File: config.mk
export PLATFORM = ihp-sg13g2
export DESIGN_NAME = sound_event_sched
export DESIGN_NICKNAME = d
export VERILOG_FILES = /design/src/rtl/sound_event_sched.sv
export SDC_FILE = /design/constraint.sdc
export NUM_CORES = 1
export LEC_CHECK = 0
export ABC_AREA = 1
export BUFFER_PORTS_ARGS = -buffer_cell sg13g2_buf_2
export CAP_MARGIN = 25
export CORE_MARGIN = 22
export CORE_UTILIZATION = 40
export CTS_CLUSTER_SIZE = 8
export DETAILED_ROUTE_END_ITERATION = 12
export SKIP_LAST_GASP = 1
export SYNTH_ARGS = -nofsm -noshare
export SYNTH_HDL_FRONTEND = slang
export SYNTH_SLANG_ARGS = --single-unit
export TNS_END_PERCENT = 50
File: constraint.sdc
create_clock -name clk -period 2 [get_ports clk]
set_input_delay 0.4 -clock clk [delete_from_list [all_inputs] [get_ports clk]]
set_output_delay 0.4 -clock clk [all_outputs]
set_load 0.02 [all_outputs]
File: src/rtl/sound_event_sched.sv
// Sound-event scheduler: latches game sound requests, arbitrates by fixed priority
// and sequences the buzzer player through load / play / reset-gap phases.
module sound_event_sched #(
   parameter int unsigned GAP_CYCLES     = 1000,
   parameter int unsigned TIMEOUT_CYCLES = 500_000_000
) (
   input  logic       clk,
   input  logic       rst,
   input  logic [3:0] ev_req,
   input  logic       mute,
   input  logic       song_end,
   output logic [1:0] music_select,
   output logic       music_start,
   output logic       busy,
   output logic [1:0] cur_song,
   output logic       done_irq,
   output logic       abort_irq
);

   localparam int unsigned GAP_W = 16;
   localparam int unsigned WD_W  = 32;
   localparam logic [GAP_W-1:0] GAP_LAST = GAP_W'(GAP_CYCLES - 1);
   localparam logic [WD_W-1:0]  WD_LAST  = WD_W'(TIMEOUT_CYCLES - 1);

   typedef enum logic [1:0] {
      S_IDLE,
      S_LOAD,
      S_PLAY,
      S_GAP
   } state_t;

   state_t           state;
   logic [3:0]       pend;
   logic [GAP_W-1:0] gap_cnt;
   logic [WD_W-1:0]  wd_cnt;

   logic [3:0] pend_eff;
   logic [3:0] pend_nxt;
   logic [3:0] launch_clr;
   logic [3:0] higher_mask;
   logic [1:0] winner;
   logic       preempt;

   // Same-cycle requests count as pending so a launch or preemption reacts immediately.
   always_comb begin
      pend_eff    = pend | ev_req;
      winner      = 2'd0;
      launch_clr  = 4'b0000;
      higher_mask = 4'b0000;

      if (pend[3])      winner = 2'd3;
      else if (pend[2]) winner = 2'd2;
      else if (pend[1]) winner = 2'd1;
      else              winner = 2'd0;

      if (state == S_LOAD) launch_clr = 4'b0001 << winner;

      case (cur_song)
         2'd0:    higher_mask = 4'b1110;
         2'd1:    higher_mask = 4'b1100;
         2'd2:    higher_mask = 4'b1000;
         default: higher_mask = 4'b0000;
      endcase

      preempt  = |(pend_eff & higher_mask);
      // New requests win over a same-cycle clear.
      pend_nxt = (pend & ~(mute ? 4'b1111 : launch_clr)) | ev_req;
   end

   always_ff @(posedge clk) begin
      if (rst) begin
         state        <= S_IDLE;
         pend         <= 4'b0000;
         gap_cnt      <= '0;
         wd_cnt       <= '0;
         music_select <= 2'd0;
         music_start  <= 1'b0;
         busy         <= 1'b0;
         cur_song     <= 2'd0;
         done_irq     <= 1'b0;
         abort_irq    <= 1'b0;
      end else begin
         pend      <= pend_nxt;
         done_irq  <= 1'b0;
         abort_irq <= 1'b0;

         case (state)
            S_IDLE: begin
               if ((pend_eff != 4'b0000) && !mute) begin
                  state <= S_LOAD;
                  busy  <= 1'b1;
               end
            end

            S_LOAD: begin
               music_select <= winner;
               cur_song     <= winner;
               wd_cnt       <= '0;
               music_start  <= 1'b1;
               state        <= S_PLAY;
            end

            S_PLAY: begin
               wd_cnt <= wd_cnt + WD_W'(1);
               // Exit causes are ranked: normal end, mute, preemption, watchdog.
               if (song_end) begin
                  done_irq    <= 1'b1;
                  music_start <= 1'b0;
                  gap_cnt     <= '0;
                  state       <= S_GAP;
               end else if (mute || preempt || (wd_cnt == WD_LAST)) begin
                  abort_irq   <= 1'b1;
                  music_start <= 1'b0;
                  gap_cnt     <= '0;
                  state       <= S_GAP;
               end
            end

            S_GAP: begin
               if (gap_cnt == GAP_LAST) begin
                  state <= S_IDLE;
                  busy  <= 1'b0;
               end else begin
                  gap_cnt <= gap_cnt + GAP_W'(1);
               end
            end

            default: begin
               state <= S_IDLE;
               busy  <= 1'b0;
            end
         endcase
      end
   end

endmodule

==> flow_metrics.tcl <==
set metrics [dict create \
    arrival_ns 1.93 \
    grt_overflow 0 \
    muxShareOfSynthArea_pct 0 \
    ys_seq_elements 60 \
    crit_required_ns 2.22 \
    place.gp.congestion 0.493 \
    wl_metal2_mm 4.67 \
    core_area_um2 13900 \
    grt_pass1_vias 2806 \
    die_y_um 163 \
    hold_start "rst" \
    design_power_total_mw 2.79 \
    clk_latency_ns 0.33 \
    p_per_area_nw_per_um2 417 \
    post_dp_cell_area_um2 6280 \
    port_buffers 15 \
    cts_sinks 60 \
    dr.pass1.iters 4 \
    max_cap_violations 0 \
    tap_cells 0 \
    htree_levels 4 \
    cts-buffers-inserted 17 \
    std_cell_rows 31 \
    startpoint "wd_cnt[0]$_SDFFE_PP0P_" \
    cp_max_fo 5 \
    min_path_type "in2reg" \
    violations "fanout limit" \
    fin_nets 500 \
    drive_above_1_share_pct 8.50 \
    layout_common_cells "inv_1 (63), dfrbpq_1 (60), tiehi (60), nand2_1 (53), a21oi_1 (48)" \
    final-setup-viol-count 0 \
    grt_pass1_wl_mm 15.8 \
    end_kind "register" \
    cts-root-buf "buf_4" \
    filler_cell_count 866 \
    cts_tree "built" \
    antenna_found_initial 0 \
    synth_comb_area_leader "simple AND/OR/NAND/NOR gates" \
    fmax_ghz 0.586 \
    drtIter0Drc 121 \
    grt_setup_unrepaired "no" \
    grt_util_all_layers_pct 5.18 \
    fin_tns_setup_ns 0 \
    netlist_area_um2 5690 \
    synthDistinctLibCells 28 \
    p_leak_nw 471 \
    synthCells 393 \
    place_hpwl_mm 7.24 \
    ys_warn_count 1 \
    wl_per_cell_um 18.9 \
    route.vias.total 2749 \
    areaGrowthSynthToFinish_pct 17.5 \
    path_clk_slew_ns 0.03 \
    fin_skew_ns 0.0131 \
    postSynthAreaPerCell_um2 14.5 \
    cts_buffer_depth 2 \
    die_x_um 163 \
    routed_wl_mm 9.35 \
    wl_metal4_um 289 \
    initial_core_util_pct 40.8 \
    worstMarginPinSlew_ns 0.307 \
    worstHoldPathCells 2 \
    vias_per_cell 5.56 \
    drc 0 \
    finalCritPeriodShare_pct 85.4 \
    ant_nets 0 \
    synth_compound_area_share_pct 11.3 \
    finalHoldViolCount 0 \
    synth-simple-area-share_pct 29.1 \
    utilization_pct 48.0 \
    mostFrequentLayoutCell "inv_1" \
    multi_input_area_um2 2310 \
    antenna_cells 0 \
    post_cts_resized 0 \
    synth_xor_area_share_pct 0.255 \
    status "finished, violations left" \
    layout_min_cycle_time_ns 1.71 \
    cts_hold_buf 0 \
    cts_setup_buffers 0 \
    rr_startpoint "wd_cnt[0]$_SDFFE_PP0P_" \
    drv_fanout 1 \
    peakVddDrop_v 0.00476 \
    critPathKind "reg2reg" \
    slew_viol_final 0 \
    metal3WireLength_mm 4.39 \
    slew-limit-headroom_pct 87.8 \
    start_kind "register" \
    fp.dieArea_um2 26700 \
    yosysSeqAreaShare_pct 51.6 \
    io_pins 16 \
    r2r_cells 11 \
    regArea_um2 2940 \
    design_area_um2 6690 \
    grt_max_degree 17 \
]
metrics by stage:
step	cells	hold WS, ns	worst slack (ns)
finish	494	0.214	0.292
detailed placement	473	0.285	0.167
floorplan	452	0.256	0.413
global route	494	0.196	0.0898
global placement	473	0.276	0.175
CTS	494	0.189	0.300
metal layers:
layer   part of all wire [%]  global-route usage, %
Metal5                     0                      0
Metal4                   3.1                      0
Metal3                    47                   8.77
Metal2                    50                   12.4
kinds of logic (layout without fill, tap and decap cells):
| family | Yosys count | count (layout) |
|---|---|---|
| buf+inv | 71 | 113 |
| compound gates | 68 | 68 |
| other cells | 1 | 60 |
| xor+xnor | 1 | 1 |
| flops | 60 | 60 |
| simple gates | 192 | 192 |
final timing paths:
path / to / slack, ns
worst max register to register: wd_cnt[31]$_SDFFE_PP0P_ / 0.29
worst min register to register: music_start$_SDFFE_PP0P_ / 0.29
worst min-delay path: pend[0]$_SDFF_PP0_ / 0.21
worst max-delay path: wd_cnt[31]$_SDFFE_PP0P_ / 0.29
power breakdown:
| part | total, mW | internal, mW | switching [mW] |
|---|---|---|---|
| clock network | 0.948 | 0.607 | 0.340 |
| registers | 1.67 | 1.66 | 0.0145 |
| logic | 0.170 | 0.0460 | 0.124 |
| total | 2.79 | 2.31 | 0.479 |
layout make-up:
| cell class | count | share of cell area (%) |
|---|---|---|
| inverters | 60 | 4.91 |
| flip-flops and latches | 60 | 43.9 |
| clock buffers | 17 | 5.86 |
| multi-input cells | 261 | 34.6 |
| tie cells | 60 | 6.51 |
| clock inverters | 4 | 0.325 |
| repair buffers | 32 | 3.88 |
sequential cells by signal, summed over array words and instances, names as in the netlist:
name	flops
abort_irq	1
cur_song	2
music_start	1
busy	1
gap_cnt	16
wd_cnt	32
state	2
pend	4
done_irq	1
Yosys cell counts (all sizes together):
library cell	number	area (um2)
o21ai	13	118
a221oi	3	43.5
nor2	41	301
dfrbpq	60	2940
and3	3	38.1
nand3	22	200
nand3b	3	38.1
xnor2	1	14.5
a21o	1	12.7
a22oi	3	32.5
nand4	7	76.2
a21oi	48	435
nor3	37	357
buf	11	103
nor4	8	87.1
nor2b	9	85.3
nand2b	3	27.2
tiehi	1	7.26
inv	60	328
nand2	57	428
and2	2	18.1
critical path, stage by stage, from the launching register on:
cell and delay [ns]:
dfrbpq_1 0.21, nand2_2 0.07, nor2_2 0.08, nand3_1 0.16, nor3_2 0.16, nand4_1 0.18
nor3_2 0.19, nand4_1 0.17, nor3_2 0.16, nand2_2 0.09, nand2_2 0.04, nor2b_2 0.09
No activity file was read; power rests on OpenSTA's default activity.
